### src/rtl/rr_port_arbiter.sv
// Round-robin arbiter that shares one output port between N_IN 4-phase req/ack channels.
// Grants one channel, forwards its word through a registered stage, then rotates priority.
module rr_port_arbiter #(
    parameter int unsigned N_IN    = 4,
    parameter int unsigned DATA_W  = 32,
    parameter int unsigned TIMEOUT = 255
) (
    input  logic                    clk,
    input  logic                    rst,
    input  logic [N_IN-1:0]         in_req,
    input  logic [N_IN*DATA_W-1:0]  in_data,
    output logic [N_IN-1:0]         in_ack,
    output logic                    out_req,
    output logic [DATA_W-1:0]       out_data,
    input  logic                    out_ack,
    output logic [$clog2(N_IN)-1:0] grant_idx,
    output logic                    busy,
    output logic                    timeout_err
);
    localparam int unsigned IdxW = $clog2(N_IN);
    localparam int unsigned WdW  = (TIMEOUT > 0) ? $clog2(TIMEOUT + 1) : 1;
    localparam logic [WdW-1:0]  WdMax   = WdW'(TIMEOUT);
    localparam logic [IdxW-1:0] LastIdx = IdxW'(N_IN - 1);
    localparam logic [N_IN-1:0] AckOne  = N_IN'(1);

    typedef enum logic [1:0] {StIdle, StReq, StAck} state_e;

    state_e            state_q, state_d;
    logic [IdxW-1:0]   ptr_q, ptr_d;
    logic [IdxW-1:0]   grant_q, grant_d;
    logic [DATA_W-1:0] data_q, data_d;
    logic [WdW-1:0]    wd_q, wd_d;
    logic              err_q, err_d;

    logic              req_found;
    logic [IdxW-1:0]   sel_idx;
    logic [IdxW-1:0]   cand;
    logic [DATA_W-1:0] sel_data;

    // Search ptr, ptr+1, ... (mod N_IN); the first requester found wins.
    always_comb begin
        req_found = 1'b0;
        sel_idx   = '0;
        cand      = '0;
        for (int i = 0; i < int'(N_IN); i++) begin
            cand = IdxW'((int'(ptr_q) + i) % int'(N_IN));
            if (!req_found && in_req[cand]) begin
                req_found = 1'b1;
                sel_idx   = cand;
            end
        end
    end

    always_comb begin
        sel_data = '0;
        for (int j = 0; j < int'(N_IN); j++) begin
            if (sel_idx == IdxW'(j)) begin
                sel_data = in_data[j*DATA_W +: DATA_W];
            end
        end
    end

    always_comb begin
        state_d = state_q;
        ptr_d   = ptr_q;
        grant_d = grant_q;
        data_d  = data_q;
        wd_d    = wd_q;
        err_d   = err_q;
        unique case (state_q)
            StIdle: begin
                if (req_found) begin
                    grant_d = sel_idx;
                    data_d  = sel_data;
                    wd_d    = '0;
                    state_d = StReq;
                end
            end
            StReq: begin
                if (out_ack) begin
                    state_d = StAck;
                end else if (TIMEOUT != 0 && wd_q != WdMax) begin
                    // Saturating watchdog; the transfer keeps waiting after the flag is raised.
                    wd_d = wd_q + 1'b1;
                    if (wd_d == WdMax) begin
                        err_d = 1'b1;
                    end
                end
            end
            StAck: begin
                if (!in_req[grant_q] && !out_ack) begin
                    ptr_d   = (grant_q == LastIdx) ? '0 : grant_q + 1'b1;
                    state_d = StIdle;
                end
            end
            default: state_d = StIdle;
        endcase
    end

    always_ff @(posedge clk or negedge rst) begin
        if (!rst) begin
            state_q <= StIdle;
            ptr_q   <= '0;
            grant_q <= '0;
            data_q  <= '0;
            wd_q    <= '0;
            err_q   <= 1'b0;
        end else begin
            state_q <= state_d;
            ptr_q   <= ptr_d;
            grant_q <= grant_d;
            data_q  <= data_d;
            wd_q    <= wd_d;
            err_q   <= err_d;
        end
    end

    // Handshake outputs decode straight from state, so in_ack and out_req can never overlap.
    always_comb begin
        out_req     = (state_q == StReq);
        in_ack      = (state_q == StAck) ? (AckOne << grant_q) : '0;
        busy        = (state_q != StIdle);
        out_data    = data_q;
        grant_idx   = grant_q;
        timeout_err = err_q;
    end

endmodule

### config.mk
export PLATFORM = asap7
export DESIGN_NAME = rr_port_arbiter
export DESIGN_NICKNAME = d
export VERILOG_FILES = /design/src/rtl/rr_port_arbiter.sv
export SDC_FILE = /design/constraint.sdc
export NUM_CORES = 1
export LEC_CHECK = 0
export ABC_AREA = 1
export BUFFER_PORTS_ARGS = -buffer_cell BUFx4_ASAP7_75t_R
export CORE_MARGIN = 1
export CORE_UTILIZATION = 30
export CORNER = TC
export CTS_BUF_LIST = BUFx4_ASAP7_75t_R BUFx8_ASAP7_75t_R
export DETAILED_ROUTE_END_ITERATION = 8
export PLACE_DENSITY = 0.54
export SLEW_MARGIN = 0
export SYNTH_ARGS = -nofsm -noshare
export SYNTH_HDL_FRONTEND = slang
export SYNTH_SLANG_ARGS = --single-unit
### constraint.sdc
# times in ps, capacitances in fF
create_clock -name clk -period 610 [get_ports clk]
set_input_delay 30.5 -clock clk [delete_from_list [all_inputs] [get_ports clk]]
set_output_delay 30.5 -clock clk [all_outputs]
set_load 0.5 [all_outputs]
### asap7_excerpts/config.mk
# From asap7/config.mk (excerpt)
# A value set with ?= is a default, which the design's own settings replace.
export DONT_USE_CELLS          = *x1p*_ASAP7* *xp*_ASAP7*
export DONT_USE_CELLS          += SDF* ICG*
export PLACE_DENSITY ?= 0.60
export MIN_ROUTING_LAYER       ?= M2
export MIN_CLK_ROUTING_LAYER   ?= M4
export MAX_ROUTING_LAYER       ?= M7
### asap7_excerpts/tech.lef
# From asap7/lef/asap7_tech_1x_201209.lef (excerpt)
LAYER M2
  TYPE ROUTING ;
  DIRECTION HORIZONTAL ;
  WIDTH 0.018 ;
  PITCH 0.045 0.036 ;
END M2
LAYER M3
  TYPE ROUTING ;
  DIRECTION VERTICAL ;
  PITCH 0.036 ;
  WIDTH 0.018 ;
END M3
LAYER M4
  TYPE ROUTING ;
  DIRECTION HORIZONTAL ;
  PITCH 0.048 ;
  WIDTH 0.024 ;
END M4
LAYER M5
  TYPE ROUTING ;
  DIRECTION VERTICAL ;
  PITCH 0.048 ;
  WIDTH 0.024 ;
END M5
LAYER M6
  TYPE ROUTING ;
  DIRECTION HORIZONTAL ;
  PITCH 0.064 ;
  WIDTH 0.032 ;
END M6
LAYER M7
  TYPE ROUTING ;
  DIRECTION VERTICAL ;
  PITCH 0.064 ;
  WIDTH 0.032 ;
  TYPE ROUTING ;
  DIRECTION VERTICAL ;
END M7
# From asap7/lef/asap7sc7p5t_28_R_1x_220121a.lef (excerpt)
SITE asap7sc7p5t
  CLASS CORE ;
  SIZE 0.054 BY 0.270 ;
END asap7sc7p5t
### asap7_excerpts/setRC.tcl
# From asap7/setRC.tcl (excerpt)
# Resistance in kohm and capacitance in fF, per um of wire. Final timing uses extracted values instead.
set_layer_rc -layer M2 -resistance 4.62311E-02 -capacitance 1.84542E-01
set_layer_rc -layer M3 -resistance 3.63251E-02 -capacitance 1.53955E-01
set_layer_rc -layer M4 -resistance 2.03083E-02 -capacitance 1.89434E-01
set_layer_rc -layer M5 -resistance 1.93005E-02 -capacitance 1.71593E-01
set_layer_rc -layer M6 -resistance 1.18619E-02 -capacitance 1.76146E-01
set_layer_rc -layer M7 -resistance 1.25311E-02 -capacitance 1.47030E-01
set_wire_rc -signal -resistance 3.23151E-02 -capacitance 1.73323E-01
set_wire_rc -clock -resistance 5.13971E-02 -capacitance 1.44549E-01
### asap7_excerpts/cells.lib
/* Parts of the Liberty data used for synthesis and timing (excerpt, values as in the source).
   Cells: for some kinds of gate, the type with the most total area after synthesis of the first
   run. It also covers part of the worst setup path after layout of the first run. Some of that
   path's arcs have their delay table, with only the index points near the path's slews and loads.
   Units and nominal conditions, the same in each file, are given once. Everything else is left out.
   */
/* asap7/lib/NLDM/asap7sc7p5t_AO_RVT_TT_nldm_211120.lib.gz */
library (asap7sc7p5t_AO_RVT_TT_nldm_211120) {
  delay_model : table_lookup;
  capacitive_load_unit (1,ff);
  leakage_power_unit : "1pW";
  time_unit : "1ps";
  voltage_unit : "1V";
  input_threshold_pct_fall : 50;
  input_threshold_pct_rise : 50;
  nom_temperature : 25;
  nom_voltage : 0.7;
  output_threshold_pct_fall : 50;
  output_threshold_pct_rise : 50;
  slew_lower_threshold_pct_fall : 10;
  slew_lower_threshold_pct_rise : 10;
  slew_upper_threshold_pct_fall : 90;
  slew_upper_threshold_pct_rise : 90;
  operating_conditions (PVT_0P7V_25C) {
    process : 1;
    temperature : 25;
    voltage : 0.7;
  }
  lu_table_template (delay_template_7x7_x1) {
    variable_1 : input_net_transition;
    variable_2 : total_output_net_capacitance;
  }
  cell (AOI21x1_ASAP7_75t_R) {
    area : 0.11664;
    pin (Y) {
      direction : output;
      function : "(!A1 * !B) + (!A2 * !B)";
      timing () {
        related_pin : "A2";
        timing_sense : negative_unate;
        timing_type : combinational;
        cell_fall (delay_template_7x7_x1) {
          index_1 ("10, 20, 40");
          index_2 ("0.36, 0.72, 1.44, 2.88");
          values ( \
            "7.90629, 9.02455, 11.1392, 15.2868", \
            "9.68339, 10.9649, 13.3614, 17.7008", \
            "12.2613, 13.8808, 16.7794, 21.8327" \
          );
        }
      }
    }
    pin (A1) {
      direction : input;
      capacitance : 1.11252;
    }
    pin (A2) {
      direction : input;
      capacitance : 0.963289;
    }
    pin (B) {
      direction : input;
      capacitance : 1.13437;
    }
  }
}
/* asap7/lib/NLDM/asap7sc7p5t_INVBUF_RVT_TT_nldm_220122.lib.gz */
library (asap7sc7p5t_INVBUF_RVT_TT_nldm_211120) {
  cell (INVx1_ASAP7_75t_R) {
    area : 0.04374;
    leakage_power () {
      value : 51.1588;
    }
    pin (Y) {
      direction : output;
      function : "!A";
    }
    pin (A) {
      direction : input;
      capacitance : 0.619928;
    }
  }
}
/* asap7/lib/NLDM/asap7sc7p5t_SEQ_RVT_TT_nldm_220123.lib */
library (asap7sc7p5t_SEQ_RVT_TT_nldm_220123) {
  lu_table_template (delay_template_7x7) {
    variable_1 : input_net_transition;
    variable_2 : total_output_net_capacitance;
  }
  cell (DFFASRHQNx1_ASAP7_75t_R) {
    area : 0.37908;
    leakage_power () {
      value : 288.555;
    }
    pin (QN) {
      direction : output;
      function : "IQN";
      timing () {
        related_pin : "CLK";
        timing_sense : non_unate;
        timing_type : rising_edge;
        cell_rise (delay_template_7x7) {
          index_1 ("20, 40, 80");
          index_2 ("11.52, 23.04");
          values ( \
            "108.496, 154.343", \
            "114.05, 160.054", \
            "121.97, 167.944" \
          );
        }
      }
    }
    pin (CLK) {
      direction : input;
      capacitance : 0.462899;
    }
    pin (D) {
      direction : input;
      capacitance : 0.561679;
    }
    pin (RESETN) {
      direction : input;
      capacitance : 0.73979;
    }
    pin (SETN) {
      direction : input;
      capacitance : 1.07945;
    }
    ff (IQN,IQNN) {
      clear : "!SETN";
      clocked_on : "CLK";
      next_state : "!D";
      preset : "!RESETN";
    }
  }
}
/* asap7/lib/NLDM/asap7sc7p5t_SIMPLE_RVT_TT_nldm_211120.lib.gz */
library (asap7sc7p5t_SIMPLE_RVT_TT_nldm_211120) {
  lu_table_template (delay_template_7x7_x1) {
    variable_1 : input_net_transition;
    variable_2 : total_output_net_capacitance;
  }
  cell (NAND2x1_ASAP7_75t_R) {
    area : 0.08748;
    pin (Y) {
      direction : output;
      function : "(!A) + (!B)";
      timing () {
        related_pin : "B";
        timing_sense : negative_unate;
        timing_type : combinational;
        cell_fall (delay_template_7x7_x1) {
          index_1 ("40, 80, 160");
          index_2 ("0.72, 1.44, 2.88, 5.76");
          values ( \
            "12.9037, 16.8992, 23.1671, 32.7547", \
            "15.9811, 21.3879, 30.0204, 43.0511", \
            "19.2702, 26.6206, 38.4652, 56.308" \
          );
        }
      }
    }
    pin (A) {
      direction : input;
      capacitance : 0.990183;
    }
    pin (B) {
      direction : input;
      capacitance : 0.990331;
    }
  }
  cell (NOR3x1_ASAP7_75t_R) {
    area : 0.16038;
    leakage_power () {
      value : 93.686;
    }
    pin (Y) {
      direction : output;
      function : "(!A * !B * !C)";
      timing () {
        related_pin : "A";
        timing_sense : negative_unate;
        timing_type : combinational;
        cell_fall (delay_template_7x7_x1) {
          index_1 ("160, 320");
          index_2 ("0.72, 1.44, 2.88");
          values ( \
            "30.4854, 37.734, 49.5325", \
            "41.9289, 51.8092, 67.1664" \
          );
        }
      }
    }
    pin (A) {
      direction : input;
      capacitance : 1.31584;
    }
    pin (B) {
      direction : input;
      capacitance : 1.27821;
    }
    pin (C) {
      direction : input;
      capacitance : 1.2352;
    }
  }
}
# After elaboration in Yosys (flattened, before gate mapping)
# Cells that the tools add are included.
[classes]
shift = 1
reduce_logical = 18
n_lt_le_gt_ge = 5
add_sub_neg = 5
mux = 32
bitwise = 1
n_eq_ne = 13
[op_table]
columns = ["cell", "n"]
rows = [
  ["32-bit 2-to-1 mux", 4],
  ["8-bit 2-to-1 mux", 3],
  ["2-bit 2-to-1 mux", 8],
  ["8-bit case mux with 2 select lines", 1],
  ["2-bit by 3-bit less-than comparator with 1-bit output, second input constant", 5],
  ["1-bit binary-select mux with 2-bit select", 5],
  ["1-bit 2-to-1 mux", 9],
  ["8-bit by 1-bit adder with 8-bit output, second input constant", 1],
  ["2-bit == test, second input constant", 4],
  ["8-bit == test, second input constant", 1],
  ["8-bit inequality test, second input constant", 1],
  ["4-bit AND reduction", 2],
  ["2-bit inequality test, second input constant", 3],
  ["2-bit case mux with 3 select lines", 1],
  ["1-bit zero test", 5],
  ["2-bit by 1-bit adder with 2-bit output, second input constant", 2],
  ["2-bit adder, second input constant", 2],
  ["2-bit by 1-bit == test with 1-bit output, second input constant", 2],
  ["1-bit logical AND", 4],
  ["2-bit zero test", 2],
  ["4-bit 2-to-1 mux", 1],
  ["2-bit by 1-bit inequality test with 1-bit output, second input constant", 2],
  ["2-bit AND reduction", 2],
  ["2-bit nonzero test", 2],
  ["3 further kinds", 3],
]
[word_totals]
output_inout_bits = 41
regBits = 47
wordCells = 81
input_bits = 135

# Logic depth before layout (Yosys ltp)
# Gate-level depths: netlist of the first run.
[logic_depth]
depth_word = 17
depth_mapped = 13

# Worst setup path before layout of the first run
# Ideal clock, no wire load.
[synth_path]
path_kind = "reg2reg"
startpoint = "reg ptr_q[0]"
endpoint = "reg data_q[10] (netlist: out_data[10])"
arrival_ps = 318.0
path_slack_ps = 268.1
stages_incl_launch_ff = 14
path_buffers = 4
setup_time_ps = 24.0
synth_period_minus_slack_ps = 341.9
path_cell_list = "DFFASRHQNx1 -> BUFx6f -> BUFx12f -> NAND2x2 -> AOI21x1 -> NOR2x2 -> OAI21x1 -> OAI21x1 -> NOR2x2 -> BUFx6f -> BUFx6f -> NOR3x1 -> NOR3x1 -> AOI21x1"
[synth_via]
elab_chain_cells = 17
[synth_rtl]
columns = ["item", "line_no", "rtl"]
rows = [
  ["from (decl)", "29", "logic [IdxW-1:0] ptr_q, ptr_d;"],
  ["from (signal assigned)", "110", "ptr_q <= ptr_d;"],
  ["parallel branches: the longest is 17 deep, another holds 2-bit by 1-bit adder with 2-bit output", "--", ""],
  ["to (signal assigned)", "112", "data_q <= data_d;"],
  ["to (decl)", "31", "logic [DATA_W-1:0] data_q, data_d;"],
]
# Several ways; the timed one is not identified. The select of a mux whose other input is x is not followed.
# A chain may end at the register's enable or synchronous reset.

# Worst setup path after layout of the first run
[layout_path]
startpoint = "reg ptr_q[0]"
endpoint = "reg data_q[18] (netlist: out_data[18])"
# The elaborated chain is that of the path after synthesis.

# Cells and area after synthesis of the first run, for the excerpt's cell types
[synth_cells_by_type]
columns = ["cell", "n", "total_area_um2"]
rows = [
  ["NOR3x1", 130, 20.849],
  ["DFFASRHQNx1", 47, 17.817],
  ["INVx1", 187, 8.179],
  ["AOI21x1", 42, 4.899],
  ["NAND2x1", 28, 2.449],
  ["other types (23)", 177, 18.210],
  ["all cells", 611, 72.404],
]

# Worst setup path after layout of the first run, arc by arc
# Loads are pin plus wire capacitance. Wire resistance can move a delay away from a plain table lookup.
[layout_launch]
path_kind = "reg2reg"
launch_clock_arrival_ps = 60.8
[layout_path_arcs]
columns = ["cell", "arc", "edges", "input_wire_delay_ps", "in_slew_ps", "load_cap_fF", "cell_delay_ps"]
rows = [
  ["DFFASRHQNx1", "CLK to QN", "rise to rise", 0.0, 30.1, 15.21, 124.7],
  ["NOR2x1", "A to Y", "rise to fall", 2.8, 149.6, 2.11, 43.6],
  ["NOR2x1", "B to Y", "fall to rise", 0.1, 46.7, 3.33, 31.1],
  ["NAND2x1", "B to Y", "rise to fall", 0.2, 40.5, 2.83, 23.0],
  ["NAND2x1", "B to Y", "fall to rise", 0.1, 27.8, 3.25, 26.9],
  ["AOI21x1", "A2 to Y", "rise to fall", 0.2, 37.1, 2.64, 20.3],
  ["NAND3x2", "B to Y", "fall to rise", 0.3, 29.3, 10.52, 39.7],
  ["BUFx6f", "A to Y", "rise to rise", 0.4, 61.1, 67.77, 47.0],
  ["NOR3x1", "A to Y", "rise to fall", 54.6, 195.7, 1.33, 39.7],
  ["NOR3x1", "B to Y", "fall to rise", 0.1, 42.6, 1.55, 22.9],
  ["AOI21x1", "A2 to Y", "rise to fall", 0.2, 27.7, 0.61, 11.6],
]
[layout_path_end]
arrival_ps = 550.5
t_required_ps = 667.8
path_slack_ps = 117.3

==> results of run 1 <==
==> how the worst min path moves through the flow <==
| stage | startpoint | endpoint | slack (ps) | cells past startpoint |
|---|---|---|---|---|
| after floorplan | rst | grant_idx[0] | 9 | 0 |
| final | rst | wd_q[5] | 1 | 2 |
| after global routing | rst | wd_q[5] | 2 | 2 |
| after detailed placement | timeout_err | timeout_err | 56 | 1 |
| after global placement | timeout_err | timeout_err | 56 | 1 |
| after CTS | rst | wd_q[5] | 2 | 2 |
==> critical path, delay by kind of cell (launching register included) <==
family,cells,cell delay [ps]
buffers and inverters,1,47
and+or+nand+nor,7,227
DFF,1,125
AOI/OAI and AO/OA,2,32
==> kinds of logic (layout without fill, tap and decap cells) <==
kind of cell	Yosys count	count (layout)	share of synthesized area, %
AO/OA/AOI/OAI	103	103	15.7
XOR/XNOR	4	4	0.886
buffers and inverters	220	382	16.3
flip-flops	47	47	24.6
other	1	47	0.0604
AND/OR/NAND/NOR	236	236	42.5
==> cell type report <==
class / count / share of cell area (%)
well taps: 114 / 3.53
clock inverters: 3 / 0.310
clock buffers: 5 / 0.543
tie cells: 47 / 2.19
multi-input cells: 343 / 45.4
repair buffers: 186 / 20.2
flip-flops and latches: 47 / 18.9
inverters: 188 / 8.81
==> sequential cells by signal, summed over array words and instances, names as in the netlist <==
| register | count |
|---|---|
| timeout_err | 1 |
| ptr_q | 2 |
| state_q | 2 |
| grant_idx | 2 |
| out_data | 32 |
| wd_q | 8 |
==> metal layers <==
layer	routed length [um]	share of wire [%]	global-route usage [%]
M4	210	12	4.29
M3	747	43	12.4
M7	0	0	0
M6	0	0	0
M5	110	6.3	2.70
M2	675	39	15.3
==> placed cells by master, fill, tap and decap left out, types with 2 or more instances in the layout <==
cell and count:
NOR3x1 130, BUFx2 2, XOR2x2 3, AND2x2 5, BUFx4 180, NOR2x1 52, INVx1 187, OAI21x1 12
NOR2x2 2, AND3x1 5, NAND2x1 28, BUFx6f 4, TIEHIx1 47, OR3x1 7, AO21x1 10, INVx4 2
BUFx3 5, DFFASRHQNx1 47, OAI22x1 4, OA21x2 34, NAND2x2 3, AOI21x1 42
==> synthesized netlist by cell type (2+ instances only) <==
| library cell | n |
|---|---|
| NOR3x1 | 130 |
| BUFx3 | 9 |
| NOR2x2 | 2 |
| AND2x2 | 5 |
| AOI21x1 | 42 |
| NOR2x1 | 52 |
| DFFASRHQNx1 | 47 |
| OAI22x1 | 4 |
| NAND2x2 | 3 |
| OA21x2 | 34 |
| NAND2x1 | 28 |
| INVx1 | 187 |
| OR3x1 | 7 |
| AND3x1 | 5 |
| BUFx2 | 10 |
| OAI21x1 | 12 |
| AO21x1 | 10 |
| BUFx6f | 12 |
| XOR2x2 | 3 |
==> through the flow <==
step / util [%] / std cells / hold slack [ps] / instance area, sq um / worst slack, ps
4_1_cts: 39.4 / 933 / 2.22 / 94.0 / 143
3_5_place_dp: 39.0 / 923 / 56.4 / 93.1 / 143
3_3_place_gp: 39.0 / 923 / 55.7 / 93.1 / 147
2_1_floorplan: - / 657 / 9.34 / 74.4 / 268
5_1_grt: 39.4 / 933 / 1.64 / 94.0 / 99.1
6_report: 39.4 / 933 / 1.26 / 94.0 / 117
==> timing repair <==
action | CTS | global route
setup buffers | 0 | 0
hold endpoints to repair | 48 | 0
hold buffers | 2 | 0
==> results.ini, run 1 <==
[run_status]
outcome=complete, no violations

[global_routing]
grt_max_degree=48
grt_pass1_wl_mm=2.71
track_usage_pct=7.00
grt_pass1_vias=5320
grt_overflow_total=0

[cts]
cts_resized=0
clk_pin_slew_ps=31
cts_tree=done
clock_path_buffers=2
cts_inserted_buffers=5
cts.sink_count=47
htree_levels=2
clkLatencyLatePin_ps=62
cts-root-buf=BUFx4

[critical_path]
crit_chain=NOR2x1 -> NOR2x1 -> NAND2x1 -> NAND2x1 -> AOI21x1 -> NAND3x2 -> BUFx6f -> NOR3x1 -> NOR3x1 -> AOI21x1
r2r_cells=10
crit_slowest_cell=DFFASRHQNx1
cp.required_ps=668
startpoint=ptr_q[0]
crit-reg2reg-launch=ptr_q[0]
rr_endpoint=out_data[18]
critPathLaunchType=flip-flop
critPathMaxFanout=46
r2r_setup_slack_ps=117
critPathKind=flip-flop to flip-flop
crit_path_end=out_data[18]
worstPathArrival_ps=550
cp_slowest_stage_delay_ps=125
cp-end-kind=flip-flop

[final_layout]
n_antenna_cell=0
multi_input_comb_area_sq_um=42.7
area_growth_pct=29.9
seqCellArea_sq_um=17.8
drive_above_1_share_pct=29.8
fillers=1294
layout.nets=953

[routing]
dr.pass1.iters=4
drt_wl_total_mm=1.74
drc=0
routed_via_density=5.80
first_iter_violations=96
antenna_left=0
vias=5412
wl_per_cell_um=1.87

[sta]
grt_setup_unrepaired=false
final-hold-violation-count=0
fin_skew_ps=4.29
slew_violations=0
fin_crit_sh_pct=80.8
max_freq_mhz=2030
tightest_slew_ps=196
setup_viol=0
setup_tns_ps=0
fin_crit_ps=493
slew-limit-headroom_pct=38.8

[floorplan]
die_area_sq_um=307
core_area_sq_um=239
rows=57
num_io_pins=176
die_w_um=17.5
die_y_um=17.5
initial_core_util_pct=30.4

[worst_hold_path]
worstHoldPathType=input port to asynchronous set/reset pin

[synth]
seq_area_frac_synth_pct=24.6
synth.cell_area_sq_um=72.4
ys.flop_type=DFFASRHQNx1
ys_ff_latch=47
avgSynthCellArea_sq_um=0.119
synth.top_cells.by_area=NOR3x1, DFFASRHQNx1, INVx1
synth_top_area_share_pct=28.8
synthDistinctLibCells=28
synthArstFlopShare_pct=100
synthCells=611
ys_warn_count=1
synth_top_cell_by_area=NOR3x1

[placed_design]
dp_hpwl_mm=1.36
numPortBuffers=175
gp_congestion=0.543

[run]
drv_cap=0

Power of run 1 is left out: the tool's default activity adds up to more than one toggle a clock period on the data nets, which glitch-free logic cannot reach.
==> run 2: changes to the inputs <==
- clock period: 610 -> 470 ps (I/O delays scaled with it)
==> run 2 against run 1 <==
Net effect: flip-flop and latch count unchanged; die area unchanged; clock skew decreased by 1.2 ps; non-clock buffer count increased by 17; utilization increased by 0.51 points.
==> results.ini, run 2 (same netlist as run 1, synthesis figures left out) <==
[run_status]
outcome=complete, no violations

[cts]
clk_pin_slew_ps=28  ; -4 ps
clock_path_buffers=2  ; unchanged
cts-root-buf=BUFx4
cts_resized=0  ; unchanged
cts_inserted_buffers=5  ; unchanged
htree_levels=2  ; unchanged
cts_tree=done
clkLatencyLatePin_ps=59  ; -3 ps
cts.sink_count=47  ; unchanged

[sta]
setup_tns_ps=0  ; unchanged
fin_crit_sh_pct=88.6  ; +7.8 points
max_freq_mhz=2400  ; +18%
tightest_slew_ps=121  ; -75.3 ps
fin_crit_ps=417  ; -76.2 ps
grt_setup_unrepaired=false
fin_skew_ps=3.14  ; -1.15 ps
slew-limit-headroom_pct=62.3  ; +24 points
final-hold-violation-count=0  ; unchanged
slew_violations=0  ; unchanged
setup_viol=0  ; unchanged

[critical_path]
critPathMaxFanout=22  ; -52%
crit_chain=BUFx3 -> INVx5 -> NAND2x1 -> AOI21x1 -> NOR2x2 -> NAND2x1 -> NOR2x1 -> AOI21x1 -> BUFx3 -> NOR3x1 -> NOR3x1 -> AOI21x1
cp.required_ps=525  ; -143 ps
critPathLaunchType=flip-flop
path_common_cell=AOI21x1
cp.depth=12  ; +2
cp-end-kind=flip-flop
worstPathArrival_ps=472  ; -79 ps
crit_buf_inv=3  ; +2
cp_slowest_stage_delay_ps=60  ; -65 ps
crit_slowest_cell=DFFASRHQNx1
crit_family=simple AND/OR/NAND/NOR gates
critPathKind=flip-flop to flip-flop
r2r_cells=12  ; +2

[routing]
drt_wl_total_mm=1.75  ; +0.57%
dr.pass1.iters=4  ; unchanged
wl_per_cell_um=1.85  ; -1.1%
routed_via_density=5.80  ; about the same
antenna_left=0  ; unchanged
drc=0  ; unchanged
vias=5500  ; +1.6%
first_iter_violations=39  ; -59%

[global_routing]
grt_pass1_wl_mm=2.74  ; +1.2%
grt_max_degree=45  ; -6.3%
track_usage_pct=7.06  ; +0.063 points
grt_overflow_total=0  ; unchanged
grt_pass1_vias=5377  ; +1.1%

[placed_design]
dp_hpwl_mm=1.40  ; +2.9%
gp_congestion=0.530  ; -2.5%
numPortBuffers=175  ; unchanged

[worst_hold_path]
min_delay_path_depth=4
worstHoldPathType=input port to flip-flop

[floorplan]
die_area_sq_um=307  ; unchanged
die_w_um=17.5  ; unchanged
die_y_um=17.5  ; unchanged
num_io_pins=176  ; unchanged
initial_core_util_pct=30.4  ; unchanged
core_area_sq_um=239  ; unchanged
rows=57  ; unchanged

[final_layout]
mostFrequentLayoutCell=INVx1
fillers=1290  ; -0.31%
largest_register_ffs=32  ; unchanged
layout.nets=970  ; +1.8%
area_growth_pct=31.6
final_cell_mix=INVx1, BUFx4, NOR3x1
drive_above_1_share_pct=31.1  ; +1.3 points
seqCellArea_sq_um=17.8  ; unchanged
multi_input_comb_area_sq_um=42.7  ; unchanged
n_antenna_cell=0  ; unchanged

[run]
drv_cap=0  ; unchanged

run 2: cell types whose count changed in the layout (fill, tap and decap cells not counted), sizes merged:
cell  before  now
INV      191  189
BUF      191  209
run 2: what timing repair did:
item	in CTS	in global routing
hold buffers	6	7
setup buffers	0	0
endpoints found under the hold margin	50	7
run 2: layer usage:
metal / vias up / routed length (um) / track usage (%)
M5: 0 / 113 / 2.56
M4: 124 / 211 / 4.52
M6: 0 / 0 / 0
M2: 2834 / 644 / 14.8
M1: 2270 / - / -
M7: - / 0 / 0
M3: 272 / 784 / 13.1
run 2: path summary, 6_finish.rpt:
path                               from           end  slack, ps
setup / recovery               ptr_q[0]   out_data[5]         53
hold / removal             in_data[124]  out_data[28]          3
setup reg to reg               ptr_q[0]   out_data[5]         53
hold reg to reg             timeout_err   timeout_err         54
max in group asynchronous           rst    state_q[0]        388
min in group asynchronous           rst   timeout_err         12
run 2: worst register-to-register path, delay by kind of cell (launching register included):
family,cells,stage delay [ps]
simple gates,6,155
buf+inv,3,127
compound gates,3,71
flops,1,60
run 2: layout make-up:
| cell class | instances | area share (%) |
|---|---|---|
| multi-input cells | 343 | 44.9 |
| inverters | 188 | 8.69 |
| clock inverters | 1 | 0.0765 |
| clock buffers | 6 | 0.643 |
| well taps | 114 | 3.49 |
| repair buffers | 203 | 21.4 |
| flip-flops and latches | 47 | 18.7 |
| tie cells | 47 | 2.16 |
run 2: per-stage QoR:
stage	hold slack, ps	cell area (sq um)	worst slack (ps)	util, %	std cells
4_1_cts	0.0275	94.7	56.4	39.7	942
6_report	3.21	95.3	53.5	39.9	949
2_1_floorplan	2.34	74.4	128	-	657
3_3_place_gp	52.1	93.6	66.0	39.3	929
3_5_place_dp	51.7	93.6	57.4	39.3	929
5_1_grt	0.0557	95.3	38.3	39.9	949
Power of run 2 is left out for the same reason.
==> run 3: changes to the inputs <==
- MAX_ROUTING_LAYER: default -> M5
==> run 3 against run 2 <==
Net effect: first-iteration DRC count increased by 64%; count of clock-buffer cells in the layout unchanged; global-route usage increased by 2.0 points; hold slack got worse by 1.1 ps; routed wire length decreased by 0.63%; maximum frequency decreased by 0.38%; via count decreased by 2.8%; critical path depth unchanged; utilization decreased by 0.086 points; final cell count decreased by 0.32%; design area decreased by 0.21%; flip-flop and latch count unchanged.
==> results.ini, run 3 (same netlist as run 1, synthesis figures left out) <==
[routing]
first_iter_violations=64  ; +64%
vias=5348  ; -2.8%
wl_per_cell_um=1.84  ; -0.31%
drt_wl_total_mm=1.74  ; -0.63%
antenna_left=0  ; unchanged
routed_via_density=5.65  ; -2.5%
dr.pass1.iters=4  ; unchanged
drc=0  ; unchanged

[run]
drv_cap=0  ; unchanged

[sta]
grt_setup_unrepaired=false
slew-limit-headroom_pct=55.0  ; -7.4 points
setup_ws_ps=51.9  ; -1.58 ps
tightest_slew_ps=144  ; +23.6 ps
slew_violations=0  ; unchanged
fin_crit_ps=418  ; +1.58 ps
final-hold-violation-count=0  ; unchanged
max_freq_mhz=2390  ; -0.38%
setup_viol=0  ; unchanged
fin_crit_sh_pct=89.0  ; +0.34 points
fin_skew_ps=4.11  ; +0.968 ps
setup_tns_ps=0  ; unchanged

[cts]
cts_inserted_buffers=5  ; unchanged
cts_hold_buf=8  ; +2
cts_resized=0  ; unchanged
cts-root-buf=BUFx4
clk_pin_slew_ps=29  ; +2 ps
post_cts.repair.setup_buffers=0  ; unchanged
htree_levels=2  ; unchanged
clock_path_buffers=2  ; unchanged
cts_tree=done
cts.sink_count=47  ; unchanged
clkLatencyLatePin_ps=60  ; about the same

[critical_path]
critPathMaxFanout=22  ; unchanged
worstPathArrival_ps=475  ; +3 ps
cp-end-kind=flip-flop
cp.required_ps=527  ; +2 ps
startpoint=ptr_q[0]
critPathLaunchType=flip-flop
crit-reg2reg-launch=ptr_q[0]
critPathKind=flip-flop to flip-flop

[floorplan]
core_area_sq_um=239  ; unchanged
die_y_um=17.5  ; unchanged
rows=57  ; unchanged
die_area_sq_um=307  ; unchanged
initial_core_util_pct=30.4  ; unchanged
num_io_pins=176  ; unchanged
die_w_um=17.5  ; unchanged

[global_routing]
grt_pass1_wl_mm=2.69  ; -1.9%
grt_overflow_total=0  ; unchanged
grt_max_degree=47  ; +4.4%
track_usage_pct=9.11  ; +2.0 points
grt_pass1_vias=5366  ; -0.20%

[final_layout]
drive_above_1_share_pct=30.9  ; -0.25 points
area_growth_pct=31.3
mostFrequentLayoutCell=INVx1
layout.nets=967  ; -0.31%
largest_register_ffs=32  ; unchanged
utilization_pct=39.8  ; -0.086 points
final_cell_mix=INVx1, BUFx4, NOR3x1
n_antenna_cell=0  ; unchanged

[worst_hold_path]
worstHoldStart=in_data[123]
worstHoldPathType=input port to flip-flop

[placed_design]
pre_cts_slack_ps=59.0  ; +1.62 ps
numPortBuffers=175  ; unchanged
dp_hpwl_mm=1.39  ; -0.32%
gp_congestion=0.580  ; +9.5%

[run_status]
outcome=complete, no violations

## run 3: path summary, 6_finish.rpt
kind | end | slack (ps) | cells after the start
max | out_data[4] | 52 | 12
min | out_data[27] | 2 | 4
max reg2reg | out_data[4] | 52 | 12
min reg2reg | timeout_err | 55 | 1
max in group asynchronous | wd_q[5] | 398 | 4
min in group asynchronous | wd_q[7] | 7 | 3
## run 3: area by class of cell
cell class	count	area, sq um
Clock buffer	6	0.612
Clock inverter	1	0.0729
Fill cell	1324	143
Inverter	188	8.28
Multi-Input combinational cell	343	42.7
Sequential cell	47	17.8
Tap cell	114	3.32
Tie cell	47	2.06
Timing Repair Buffer	200	20.1
## run 3: worst max-delay path, cell delays in order (launching register included)
cell and delay [ps]:
DFFASRHQNx1 59, BUFx3 42, INVx5 24, NAND2x1 17, AOI21x1 32, NOR2x2 27
NAND2x1 17, NOR2x1 16, AOI21x1 30, BUFx3 61, NOR3x1 40, NOR3x1 20
AOI21x1 11
## run 3: metal layers
layer / vias up / wire (um) / GRT usage [%]
M7: - / 0 / -
M6: 0 / 0 / -
M5: 0 / 125 / 2.96
M4: 114 / 202 / 4.23
M3: 278 / 762 / 12.9
M2: 2693 / 651 / 14.6
M1: 2263 / - / -
## run 3: metrics by stage
stage	area (sq um)	hold slack, ps	instances
6_report	95.0	2.15	946
4_1_cts	95.0	0.0786	945
2_1_floorplan	74.4	2.34	657
3_5_place_dp	93.7	53.0	930
3_3_place_gp	93.7	52.6	930
5_1_grt	95.0	0.103	946
Power of run 3 is left out for the same reason.
